**src/rtl/solver_sequencer.sv**
```systemverilog
// Iterative solver sequencer: loads operands, steps through NUM_STAGES compute
// stages per iteration, repeats while continue_while holds (bounded by max_iter),
// then presents a result until acknowledged.
//
// Ports:
//   clk, reset        clock; asynchronous active-high reset
//   start             leave IDLE and begin operand loading
//   sel               operand load requests, lowest index wins
//   ready             operands loaded, begin computing
//   stage_done        current stage complete
//   continue_while    loop condition, sampled on last-stage completion
//   max_iter          iteration limit, 0 = unlimited
//   abort             cancel the run (LOAD/COMPUTE only)
//   ack               consumer accepted the result
//   load_en           registered one-hot operand register enables
//   stage_idx         current stage number
//   stage_start       one-cycle pulse at the start of each stage
//   iter_count        completed iterations
//   busy, valid       decoded from state (LOAD/COMPUTE, DONE)
//   limit_hit         run ended because max_iter was reached
//   state             IDLE=0, LOAD=1, COMPUTE=2, DONE=3
module solver_sequencer #(
   parameter int unsigned NUM_OPS    = 4,
   parameter int unsigned NUM_STAGES = 4,
   parameter int unsigned ITER_W     = 8
) (
   input  logic                            clk,
   input  logic                            reset,
   input  logic                            start,
   input  logic [NUM_OPS-1:0]              sel,
   input  logic                            ready,
   input  logic                            stage_done,
   input  logic                            continue_while,
   input  logic [ITER_W-1:0]               max_iter,
   input  logic                            abort,
   input  logic                            ack,
   output logic [NUM_OPS-1:0]              load_en,
   output logic [$clog2(NUM_STAGES)-1:0]   stage_idx,
   output logic                            stage_start,
   output logic [ITER_W-1:0]               iter_count,
   output logic                            busy,
   output logic                            valid,
   output logic                            limit_hit,
   output logic [1:0]                      state
);

   localparam int unsigned SW = $clog2(NUM_STAGES);
   localparam logic [SW-1:0] LAST_STAGE = SW'(NUM_STAGES - 1);

   typedef enum logic [1:0] {
      IDLE    = 2'd0,
      LOAD    = 2'd1,
      COMPUTE = 2'd2,
      DONE    = 2'd3
   } state_t;

   state_t              state_q, state_d;
   logic [NUM_OPS-1:0]  load_en_d;
   logic [SW-1:0]       stage_idx_d;
   logic                stage_start_d;
   logic [ITER_W-1:0]   iter_count_d;
   logic                limit_hit_d;
   logic [ITER_W-1:0]   iter_inc;
   logic [NUM_OPS-1:0]  sel_lowest;

   // Isolate the lowest set request bit (zero when no request).
   assign sel_lowest = sel & (~sel + NUM_OPS'(1));
   assign iter_inc   = iter_count + ITER_W'(1);

   // State and registered outputs.
   always_ff @(posedge clk or posedge reset) begin
      if (reset) begin
         state_q     <= IDLE;
         load_en     <= '0;
         stage_idx   <= '0;
         stage_start <= 1'b0;
         iter_count  <= '0;
         limit_hit   <= 1'b0;
      end else begin
         state_q     <= state_d;
         load_en     <= load_en_d;
         stage_idx   <= stage_idx_d;
         stage_start <= stage_start_d;
         iter_count  <= iter_count_d;
         limit_hit   <= limit_hit_d;
      end
   end

   // Next-state and next-output logic; abort outranks ready and stage_done.
   always_comb begin
      state_d       = state_q;
      load_en_d     = '0;
      stage_idx_d   = stage_idx;
      stage_start_d = 1'b0;
      iter_count_d  = iter_count;
      limit_hit_d   = limit_hit;
      unique case (state_q)
         IDLE: begin
            if (start) begin
               state_d      = LOAD;
               iter_count_d = '0;
               limit_hit_d  = 1'b0;
            end
         end
         LOAD: begin
            if (abort) begin
               state_d     = IDLE;
               stage_idx_d = '0;
            end else if (ready) begin
               state_d       = COMPUTE;
               stage_idx_d   = '0;
               stage_start_d = 1'b1;
            end else begin
               load_en_d = sel_lowest;
            end
         end
         COMPUTE: begin
            if (abort) begin
               state_d     = IDLE;
               stage_idx_d = '0;
            end else if (stage_done) begin
               if (stage_idx != LAST_STAGE) begin
                  stage_idx_d   = stage_idx + SW'(1);
                  stage_start_d = 1'b1;
               end else begin
                  iter_count_d = iter_inc;
                  if (!continue_while) begin
                     state_d = DONE;
                  end else if ((max_iter != '0) && (iter_inc == max_iter)) begin
                     state_d     = DONE;
                     limit_hit_d = 1'b1;
                  end else begin
                     stage_idx_d   = '0;
                     stage_start_d = 1'b1;
                  end
               end
            end
         end
         DONE: begin
            if (ack) state_d = IDLE;
         end
         default: state_d = IDLE;
      endcase
   end

   assign state = state_q;
   assign busy  = (state_q == LOAD) || (state_q == COMPUTE);
   assign valid = (state_q == DONE);

endmodule
```
**config.mk**
```make
export PLATFORM = ihp-sg13g2
export DESIGN_NAME = solver_sequencer
export DESIGN_NICKNAME = d
export VERILOG_FILES = /design/src/rtl/solver_sequencer.sv
export SDC_FILE = /design/constraint.sdc
export NUM_CORES = 1
export LEC_CHECK = 0
export BUFFER_PORTS_ARGS = -buffer_cell sg13g2_buf_2
export CORE_MARGIN = 25
export CORE_UTILIZATION = 35
export DETAILED_ROUTE_END_ITERATION = 8
export PLACE_DENSITY = 0.54
export SETUP_SLACK_MARGIN = 0.5
export SKIP_LAST_GASP = 1
export SLEW_MARGIN = 20
export SYNTH_ARGS = -nofsm -noshare
export SYNTH_HDL_FRONTEND = slang
export SYNTH_SLANG_ARGS = --single-unit
```
**constraint.sdc**
```tcl
create_clock -name clk -period 1.5 [get_ports clk]
set_input_delay 0.075 -clock clk [delete_from_list [all_inputs] [get_ports clk]]
set_output_delay 0.075 -clock clk [all_outputs]
set_load 0.005 [all_outputs]
```
Yosys cells after proc, flatten, opt, wreduce, memory -nomap -nowiden:

Cells that the tools add are included.

* register bits: 18
* input port bits: 20

* $add $sub $neg: 3
* equality and inequality tests: 18
* mux-type cells: 41
* bitwise logic cells: 2
* reduce and logical (&&, ||, !) cells: 10

Operator list (count)
* $mux W2: 16
* $mux W8: 4
* $ne A2 B2 Y1 const B: 8
* $pmux W8 S2: 1
* $mux W1: 13
* $mux W4: 3
* $ne A4 B4 Y1 const B: 3
* $reduce_and A5 Y1: 2
* $ne A3 B3 Y1 const B: 3
* $add A8 B1 Y8 const B: 1
* $eq A8 B8 Y1: 1
* $pmux W2 S4: 1
* $reduce_bool A8 Y1: 1
* $reduce_and A7 Y1: 1
* $reduce_and A6 Y1: 1
* $add A4 B1 Y4 const B: 1
* $and A4 B4 Y4: 1
* $eq A2 B2 Y1 const B: 2
* $not A4 Y4: 1
* $pmux W1 S2: 2
* $pmux W2 S2: 1
* $reduce_bool A2 Y1: 2
* $add A2 B1 Y2 const B: 1
* $eq A2 B1 Y1 const B: 1
* other kinds (3): 3

Logic depth before layout (Yosys ltp):

Gate-level depths: netlist (run 1).

* depth after elaboration: 9
* depth in mapped cells: 7
* gate-level depth less buffers: 6

Worst setup path before layout (run 1):

No wires, ideal clock.

* kind: register -> register
* start: reg iter_count[1]
* end: reg stage_idx[1]
* library setup time: 0.141 ns
* arrival time: 1.218 ns
* data required time: 1.359 ns
* path slack: 0.142 ns
* stages on the path, launching flop included: 7
* path buffers: 0
* clock period less this slack: 1.358 ns
* path through: dfrbpq_1 > and3_2 > nand4_1 > xnor2_1 > o21ai_1 > nand3_1 > a221oi_1

* cells in the longest elaborated chain, start to end: 5

Ends and longest elaborated chain
* start: declaration: RTL line 40 `output logic [ITER_W-1:0] iter_count,`
* start signal: assignment: RTL line 84 `iter_count <= iter_count_d;`
* $add A8 B1 Y8: RTL line 68 `assign iter_inc = iter_count + ITER_W'(1);`
* $eq A8 B8 Y1: RTL line 129 `end else if ((max_iter != '0) && (iter_inc == max_iter)) begin`
* $logic_and A1 B1 Y1: RTL line 129
* $ne A4 B4 Y1 (no source line)
* $reduce_and A5 Y1 (no source line)
* end signal: assignment: RTL line 82 `stage_idx <= stage_idx_d;`
* end: declaration: RTL line 38 `output logic [$clog2(NUM_STAGES)-1:0] stage_idx,`

Every way passes these cells.
A chain may end at the register's enable or synchronous reset.

Worst setup path in the final report (run 1):

Same ends and word-level chain as after synthesis.

==> impl_metrics.csv, run 1 <==
group,metric,value,unit
synth,synth_nets,163,
pwr,seqPwrFrac,0.522,
worst_setup_path,r2r_end,"stage_idx[1]",
pwr,switching_share,0.238,
route,wl_metal3,2.18,mm
pwr,p_int,1.12,mW
worst_setup_path,worstSetupStartpointType,"register",
floorplan,die_w,127,um
layout,diodes,0,
pwr,irDropWorstVdd,0.00510,V
synth,synthMuxAreaShare,0.0266,
floorplan,chipHeight,127,um
placement,portBuffers,39,
clock_network,cts_num_sinks,18,
hold_path,whs_endpoint,"load_en[3]",
worst_setup_path,r2r_start,"iter_count[1]",
clock_network,ctsHoldBuffers,0,
sta,slew_headroom,0.903,
synth,synth_area,2050,um^2
sta,timing.final.hold_violations,0,
layout,final_cell_area,2900,um^2
grt,grt_pass1_vias,1200,
synth,synth_cell_type_count,25,
grt,grt-ovfl-total,0,
route,vias,1202,
clock_network,cts.reportedPaths.clkPinSlew,0.04,ns
floorplan,tap_cells,0,
worst_setup_path,arrival,1.26,ns
sta,setup_viol,0,
clock_network,cts.path.max_buffers,2,
synth,netlist_instances,143,
pwr,leakage,171,nW
worst_setup_path,reg2reg_slack,0.28,ns
floorplan,core,5450,um^2
hold_path,min_path_cells,2,
clock_network,cts_tree,"built",
route,wl_metal4,172,um
route,dr.pass1.iters,4,
hold_path,hp-start,"sel[1]",
pwr,clockPowerShare,0.163,
grt,grt_antenna_before_repair,0,
clock_network,cts_root_buffer,"buf_4",
sta,rsz0062_at_grt,"yes",
placement,dp_cells,188,
pwr,p_switching,0.350,mW
route,wl_per_cell,24.0,um
worst_setup_path,cp.required,1.55,ns
sta,layout_min_cycle_time,1.22,ns
outcome,outcome,"finished clean",
pwr,p_comb_frac,0.315,
worst_setup_path,crit_type,"reg2reg",
worst_setup_path,worst_setup_path_end_kind,"register",
synth,yosysWarnings,1,
route,post-route-drc-count,0,
sta,period_share,0.811,
grt,grt_util_all_layers,0.0448,
layout,area_delta_synth_final,41.6,%
placement,pre_cts_ws,0.0601,ns
worst_setup_path,reg2reg_depth,8,
floorplan,die_area,16000,um^2
clock_network,htreeDepth,2,
floorplan,start_util,0.376,
synth,synth-xor-area-share,0.0496,
synth,synth_ff_type,"dfrbpq_1",
floorplan,std_cell_rows,19,
sta,fin_skew,0.00118,ns
sta,setup_ws,0.284,ns
grt,grt_max_degree,9,
sta,tightestPinTransition,0.243,ns
synth,ys_seq_area_frac,0.430,
placement,place_congestion,0.523,
layout,finish.net_count,241,
hold_path,hold_class,"in2reg",
sta,fin_tns_setup,0,ns
run,maxCapViolCount,0,
worst_setup_path,path_max_fanout,5,
sta,max_freq,822,MHz
synth,yosys.area_share.simple,0.310,
pwr,powerDensity,506,nW/um^2
route,routed_wl,5.31,mm
grt,grt_pass1_wl,7.93,mm
synth,synth_area_per_cell,14.3,um^2
floorplan,io_pins,40,
synth,synth_comb_area_leader,"simple AND/OR/NAND/NOR gates",
route,dr.first_iter.drc_count,43,
layout,stdcell_count,221,
route,ant_nets,0,
placement,place_hpwl,3.98,mm
route,wl_metal2,2.96,mm
clock_network,insertion_delay,0.19,ns
synth,synth_compound_area_frac,0.146,
sta,slew_viol_final,0,
synth,ys_ff_latch,18,
placement,post_dp_cell_area,2450,um^2
sta,drv_fanout,0,
layout,drive_above_1_share,0.371,
clock_network,numCtsBuffers,5,
route,via_per_inst,5.44,
-- worst max path at each step --
stage                    to  slack (ns)          start
2_1_floorplan  stage_idx[1]        0.22  iter_count[0]
3_3_place_gp   stage_idx[1]        0.14  iter_count[1]
3_5_place_dp   stage_idx[1]        0.06  iter_count[1]
4_1_cts        stage_idx[1]        0.29  iter_count[1]
5_1_grt        stage_idx[1]        0.20  iter_count[2]
6_report       stage_idx[1]        0.28  iter_count[1]
-- timing repair --
item,CTS,global route
pin swaps,6,7
endpoints found under the setup margin,17,17
setup buffers,16,10
gates resized for setup,14,19
-- state kept, by name (all words and copies together) (netlist names) --
signal and count:
limit_hit 1, state 2, iter_count 8, stage_start 1, load_en 4, stage_idx 2
-- power groups by stage --
stage	combinational [mW]	clock [mW]	sequential, mW
after floorplan	0.208	0	0.758
after global placement	0.338	0	0.763
after detailed placement	0.345	0	0.765
after CTS	0.389	0.245	0.761
after global routing	0.513	0.264	0.773
final	0.463	0.239	0.768
-- cell type report --
class / count / area, um^2
Clock inverter: 2 / 10.9
Clock buffer: 5 / 72.6
Multi-Input combinational cell: 112 / 1150
Fill cell: 346 / 2550
Sequential cell: 18 / 896
Timing Repair Buffer: 74 / 717
Inverter: 10 / 56.2
-- layout by cell type (no fill, tap or decap), types with 4 or more instances in the layout --
cell type   n
nor2b_1     4
nand2_1    12
xnor2_1     4
nand2b_1    9
nor2_1      5
nor2_2      4
nand3_1     9
o21ai_1    17
buf_4       7
dfrbpq_2    8
buf_1      21
buf_8       5
nor3_1      5
a21oi_1     5
dfrbpq_1   10
nand4_1     5
inv_1      11
buf_2      46
-- kinds of logic (layout without fill, tap and decap cells) --
family / Yosys count / count (layout)
buffers and inverters: 13 / 91
DFF: 18 / 18
muxes: 3 / 3
xor gates and xnor gates: 7 / 7
and+or+nand+nor: 71 / 71
AOI/OAI and AO/OA: 31 / 31
-- Yosys cell counts (4+ instances only) --
library cell  count  area share
nand2_1          13       0.046
nor3_1            5       0.022
nor2_1            9       0.032
inv_1            10       0.027
a21oi_1           8       0.035
xnor2_1           4       0.028
dfrbpq_1         18        0.43
nand3_1           9       0.040
nand4_1           5       0.027
nand2b_1         11       0.049
o21ai_1          17       0.075
nor2b_1           7       0.031
-- worst max-delay path, cell delays in order (launching register included) --
cell and delay [ns]:
dfrbpq_2 0.19, and3_2 0.15, nand4_1 0.11, buf_4 0.11, xnor2_1 0.09, o21ai_1 0.10, nand3_1 0.11, buf_4 0.11
a221oi_1 0.12
-- through the flow --
stage | hold WS [ns] | utilization | total power [mW]
CTS | 0.0185 | 0.501 | 1.40
floorplan | 0.134 | - | 0.966
global placement | 0.217 | 0.451 | 1.10
detailed placement | 0.218 | 0.451 | 1.11
global route | 0.0210 | 0.533 | 1.55
finish | 0.0237 | 0.533 | 1.47
-- layer usage --
| metal | vias to the layer above | share of wire | global-route usage |
|---|---|---|---|
| Metal5 | - | 0 | 0 |
| Metal4 | 0 | 0.032 | 0.00204 |
| Metal2 | 509 | 0.56 | 0.120 |
| Metal3 | 27 | 0.41 | 0.0642 |
| Metal1 | 666 | - | - |
Power figures use the tool's default switching activity.
==> run 2, diff against run 1 <==
- PLACE_DENSITY: 0.54 -> 0.56
- clock period: 1.5 -> 1.1 ns (I/O delays scaled with it)
==> impl_metrics.csv, run 2 (synthesis results as in run 1) <==
group,metric,value,unit
outcome,outcome,"complete, but fails checks",
outcome,violations,"negative setup slack",
sta,drv_fanout,0,
route,wl_metal4,162,um
sta,tightestPinTransition,0.242,ns
floorplan,start_util,0.376,
grt,grt_pass1_vias,1347,
route,dr.pass1.iters,4,
route,vias,1377,
layout,final_cell_area,3480,um^2
layout,largestRegisters,"iter_count x8, load_en x4",
route,wl_metal2,3.20,mm
route,ant_nets,0,
sta,period_share,1.18,
layout,mostFrequentLayoutCell,"buf_2",
placement,place_hpwl,4.25,mm
pwr,powerDensity,666,nW/um^2
worst_setup_path,crit_slowest_cell,"dfrbpq_2",
worst_setup_path,worstSetupStartpointType,"register",
route,via_per_inst,5.40,
layout,final.fill_count,307,
worst_setup_path,cp.required,1.16,ns
worst_setup_path,timing.critical_path.buf_inv,7,
grt,grt-ovfl-total,0,
floorplan,die_w,127,um
route,routed_wl,5.84,mm
grt,grt_antenna_before_repair,0,
clock_network,cts_num_sinks,18,
layout,finish.net_count,274,
sta,fin_skew,0.00245,ns
clock_network,cts.reportedPaths.clkPinSlew,0.04,ns
clock_network,cts_tree,"built",
sta,slew_viol_final,0,
placement,post_dp_cell_area,2630,um^2
clock_network,insertion_delay,0.18,ns
worst_setup_path,reg2reg_slack,-0.20,ns
worst_setup_path,cpMostUsedCell,"buf_1",
floorplan,io_pins,40,
layout,mostFrequentLayoutCells,"buf_2 (44), buf_1 (41), buf_8 (19)",
layout,area_delta_synth_final,69.8,%
sta,hold_slack,0.0215,ns
floorplan,chipHeight,127,um
layout,largest_reg_flops,8,
placement,pre_cts_ws,-0.130,ns
grt,grt_util_all_layers,0.0487,
floorplan,core,5450,um^2
sta,fin_tns_setup,-0.965,ns
sta,setup_viol,7,
sta,setup_ws,-0.198,ns
route,dr.first_iter.drc_count,78,
placement,dp_cells,206,
clock_network,htreeDepth,2,
layout,diodes,0,
worst_setup_path,crit_chain,"and3_2, nand4_1, buf_2, buf_1, buf_1, buf_1, buf_2, buf_8, inv_2, a21oi_2, o21ai_1, o21ai_1",
worst_setup_path,crit_type,"reg2reg",
sta,layout_min_cycle_time,1.30,ns
clock_network,cts_root_buffer,"buf_4",
run,maxCapViolCount,0,
placement,portBuffers,39,
clock_network,cts.path.max_buffers,2,
sta,max_freq,770,MHz
route,wl_metal3,2.48,mm
layout,regMostFlops,"iter_count",
grt,grt_max_degree,9,
clock_network,numCtsBuffers,5,
sta,timing.final.hold_violations,0,
route,post-route-drc-count,0,
layout,stdcell_count,255,
worst_setup_path,worst_setup_path_end_kind,"register",
worst_setup_path,arrival,1.36,ns
layout,final_util,0.639,
pwr,leakage,148,nW
pwr,power,2.32,mW
route,wl_per_cell,22.9,um
sta,rsz0062_at_grt,"yes",
worst_setup_path,max_stage_delay,0.19,ns
layout,drive_above_1_share,0.424,
pwr,irDropWorstVdd,0.00765,V
grt,grt_pass1_wl,8.58,mm
placement,place_congestion,0.531,
floorplan,std_cell_rows,19,
floorplan,tap_cells,0,
worst_setup_path,path_max_fanout,3,
worst_setup_path,cp_top_family,"buffers and inverters",
hold_path,hold_class,"in2reg",
sta,slew_headroom,0.903,
clock_network,ctsHoldBuffers,0,
floorplan,die_area,16000,um^2
[run 2: worst reg2reg max path, stage by stage (launching register included)]
cell and delay [ns]:
dfrbpq_2 0.19, and3_2 0.14, nand4_1 0.10, buf_2 0.12, buf_1 0.07, buf_1 0.06, buf_1 0.06, buf_2 0.08
buf_8 0.08, inv_2 0.03, a21oi_2 0.05, o21ai_1 0.11, o21ai_1 0.08
[run 2: repair_timing]
| item | CTS | global route |
|---|---|---|
| pin swaps | 15 | 16 |
| resized for setup | 38 | 26 |
| setup buffers | 29 | 12 |
| endpoints found under the setup margin | 30 | 31 |
[run 2: layout make-up]
class                   count  area (um^2)  area share
repair buffers            107         1230       0.353
clock inverters             2         10.9     0.00313
multi-input cells         112         1200       0.345
inverters                  10         56.2      0.0162
clock buffers               6         79.8      0.0230
flip-flops and latches     18          904       0.260
[run 2: where the power goes]
group	switching, mW	internal, mW	total [mW]
clock network	0.158	0.183	0.340
logic	0.343	0.581	0.923
registers	0.0503	1.00	1.05
total	0.550	1.77	2.32
[run 2: metal layers]
layer   vias to the layer above  share of wire  track usage
Metal2                      600           0.55        0.123
Metal1                      737              -            -
Metal3                       40           0.42       0.0766
Metal4                        0          0.028     0.000292
Metal5                        -              0            0
[run 2: path summary, 6_finish.rpt]
check	from	end	cells after the start
min in group asynchronous	reset	iter_count[1]	2
hold / removal	sel[1]	load_en[3]	2
setup / recovery	iter_count[1]	iter_count[7]	12
max in group asynchronous	reset	iter_count[3]	3
setup reg to reg	iter_count[1]	iter_count[7]	12
hold reg to reg	limit_hit	limit_hit	2
==> run 3, diff against run 2 <==
- ABC_CLOCK_PERIOD_IN_PS: unset -> 1100
- CORE_UTILIZATION: 35 -> 40
- MAX_ROUTING_LAYER: unset -> Metal4
- PLACE_DENSITY: 0.56 -> 0.63
==> impl_metrics.csv, run 3 (synthesis results as in run 1) <==
group,metric,value,unit
clock_network,htreeDepth,2,
placement,portBuffers,39,
pwr,powerDensity,655,nW/um^2
sta,slew_headroom,0.925,
grt,grt_pass1_vias,1326,
worst_setup_path,arrival,1.30,ns
pwr,p_comb_frac,0.356,
route,via_per_inst,5.29,
worst_setup_path,r2r_end,"stage_idx[1]",
worst_setup_path,crit_chain,"and3_2, nand4_1, xnor2_1, o21ai_1, nand3_1, buf_4, a221oi_1",
layout,drive_above_1_share,0.422,
floorplan,core,4830,um^2
clock_network,cts_num_sinks,18,
sta,slew_viol_final,0,
pwr,irDropWorstVdd,0.00608,V
sta,period_share,1.15,
layout,finish.net_count,263,
route,wl_metal4,61,um
clock_network,cts_tree,"built",
route,wl_per_cell,22.2,um
sta,setup_ws,-0.161,ns
route,post-route-drc-count,0,
worst_setup_path,reg2reg_depth,7,
pwr,leakage,121,nW
sta,fin_skew,0.00321,ns
layout,regMostFlops,"iter_count",
worst_setup_path,path_max_fanout,5,
grt,grt-ovfl-total,0,
sta,timing.final.hold_violations,0,
route,routed_wl,5.41,mm
worst_setup_path,crit_slowest_cell,"dfrbpq_2",
outcome,outcome,"complete, but fails checks",
route,wl_metal2,3.13,mm
grt,grt_util_all_layers,0.0716,
pwr,p_switching,0.516,mW
layout,diodes,0,
layout,final.fill_count,264,
sta,tightestPinTransition,0.187,ns
worst_setup_path,crit_type,"reg2reg",
clock_network,numCtsBuffers,5,
grt,grt_pass1_wl,8.29,mm
worst_setup_path,reg2reg_slack,-0.16,ns
layout,largest_reg_flops,8,
sta,max_freq,793,MHz
worst_setup_path,worstSetupStartpointType,"register",
placement,pre_cts_ws,-0.140,ns
floorplan,die_area,14800,um^2
placement,place_congestion,0.631,
grt,grt_max_degree,9,
pwr,seqPwrFrac,0.490,
worst_setup_path,cp.required,1.14,ns
pwr,switching_share,0.240,
clock_network,cts_root_buffer,"buf_4",
pwr,p_int,1.63,mW
floorplan,tap_cells,0,
clock_network,cts.reportedPaths.clkPinSlew,0.04,ns
floorplan,std_cell_rows,18,
hold_path,min_path_cells,2,
worst_setup_path,r2r_start,"iter_count[1]",
route,ant_nets,0,
hold_path,hold_class,"in2reg",
hold_path,whs_endpoint,"load_en[1]",
placement,place_hpwl,4.07,mm
floorplan,io_pins,40,
route,dr.pass1.iters,4,
sta,layout_min_cycle_time,1.26,ns
route,wl_metal3,2.21,mm
sta,drv_fanout,0,
grt,grt_antenna_before_repair,0,
floorplan,start_util,0.424,
floorplan,chipHeight,122,um
outcome,violations,"negative setup slack",
layout,mostFrequentLayoutCells,"buf_2 (47), buf_1 (31), o21ai_1 (17)",
sta,rsz0062_at_grt,"yes",
layout,area_delta_synth_final,60.2,%
worst_setup_path,worst_setup_path_end_kind,"register",
clock_network,insertion_delay,0.18,ns
route,dr.first_iter.drc_count,34,
layout,mostFrequentLayoutCell,"buf_2",
clock_network,cts.path.max_buffers,2,
hold_path,hp-start,"sel[0]",
sta,fin_tns_setup,-0.490,ns
sta,setup_viol,5,
pwr,clockPowerShare,0.154,
worst_setup_path,max_stage_delay,0.19,ns
route,vias,1291,
run,maxCapViolCount,0,
floorplan,die_w,122,um
layout,largestRegisters,"iter_count x8, load_en x4",
-- run 3: timing repair --
| item | CTS | global route |
|---|---|---|
| hold buffers | 0 | 1 |
| setup buffers | 17 | 12 |
| pin swaps | 13 | 15 |
| endpoints found under the hold margin | 0 | 1 |
| endpoints found under the setup margin | 30 | 32 |
| gates resized for setup | 35 | 17 |
-- run 3: worst max-delay path by stage --
stage	startpoint	to	slack, ns	cells after the start
final	iter_count[1]	stage_idx[1]	-0.16	7
after global routing	iter_count[2]	stage_idx[1]	-0.27	9
after CTS	iter_count[1]	stage_idx[1]	-0.11	7
after detailed placement	iter_count[1]	stage_idx[1]	-0.14	7
after global placement	iter_count[1]	stage_idx[1]	-0.08	7
after floorplan	iter_count[0]	stage_idx[1]	-0.18	6
-- run 3: layout make-up --
type / count / area, um^2 / share of cell area
sequential: 18 / 902 / 0.275
multi-input combinational: 112 / 1190 / 0.364
inverter: 10 / 56.2 / 0.0171
clock inverter: 2 / 10.9 / 0.00332
timing repair buffer: 96 / 1040 / 0.317
clock buffer: 6 / 79.8 / 0.0243
-- run 3: worst max-delay path, delay by kind of cell, from the launching register on --
kind	cells	cell delay [ns]
compound gates	2	0.24
xor+xnor	1	0.15
buf+inv	1	0.11
flops	1	0.19
simple gates	3	0.42
-- run 3: power groups by stage --
stage                     combinational, mW  clock, mW  sequential, mW
after floorplan                       0.370          0            1.05
final                                 0.765      0.332            1.05
after global placement                0.484          0            1.05
after global routing                  0.837      0.381            1.06
after detailed placement              0.487          0            1.06
after CTS                             0.683      0.342            1.05
-- run 3: metrics by stage --
stage / util / cell area (um^2) / power [mW] / hold WS (ns) / instances
2_1_floorplan: - / 2140 / 1.42 / 0.111 / 143
3_3_place_gp: 0.545 / 2640 / 1.53 / 0.195 / 206
3_5_place_dp: 0.545 / 2640 / 1.54 / 0.194 / 206
4_1_cts: 0.633 / 3060 / 2.07 / 0.00288 / 231
5_1_grt: 0.679 / 3280 / 2.27 / 0.0186 / 244
6_report: 0.679 / 3280 / 2.15 / 0.0252 / 244
-- run 3: routing by layer --
metal / global-route usage / part of all wire
Metal5: - / 0
Metal4: 0 / 0.011
Metal3: 0.0789 / 0.41
Metal2: 0.134 / 0.58
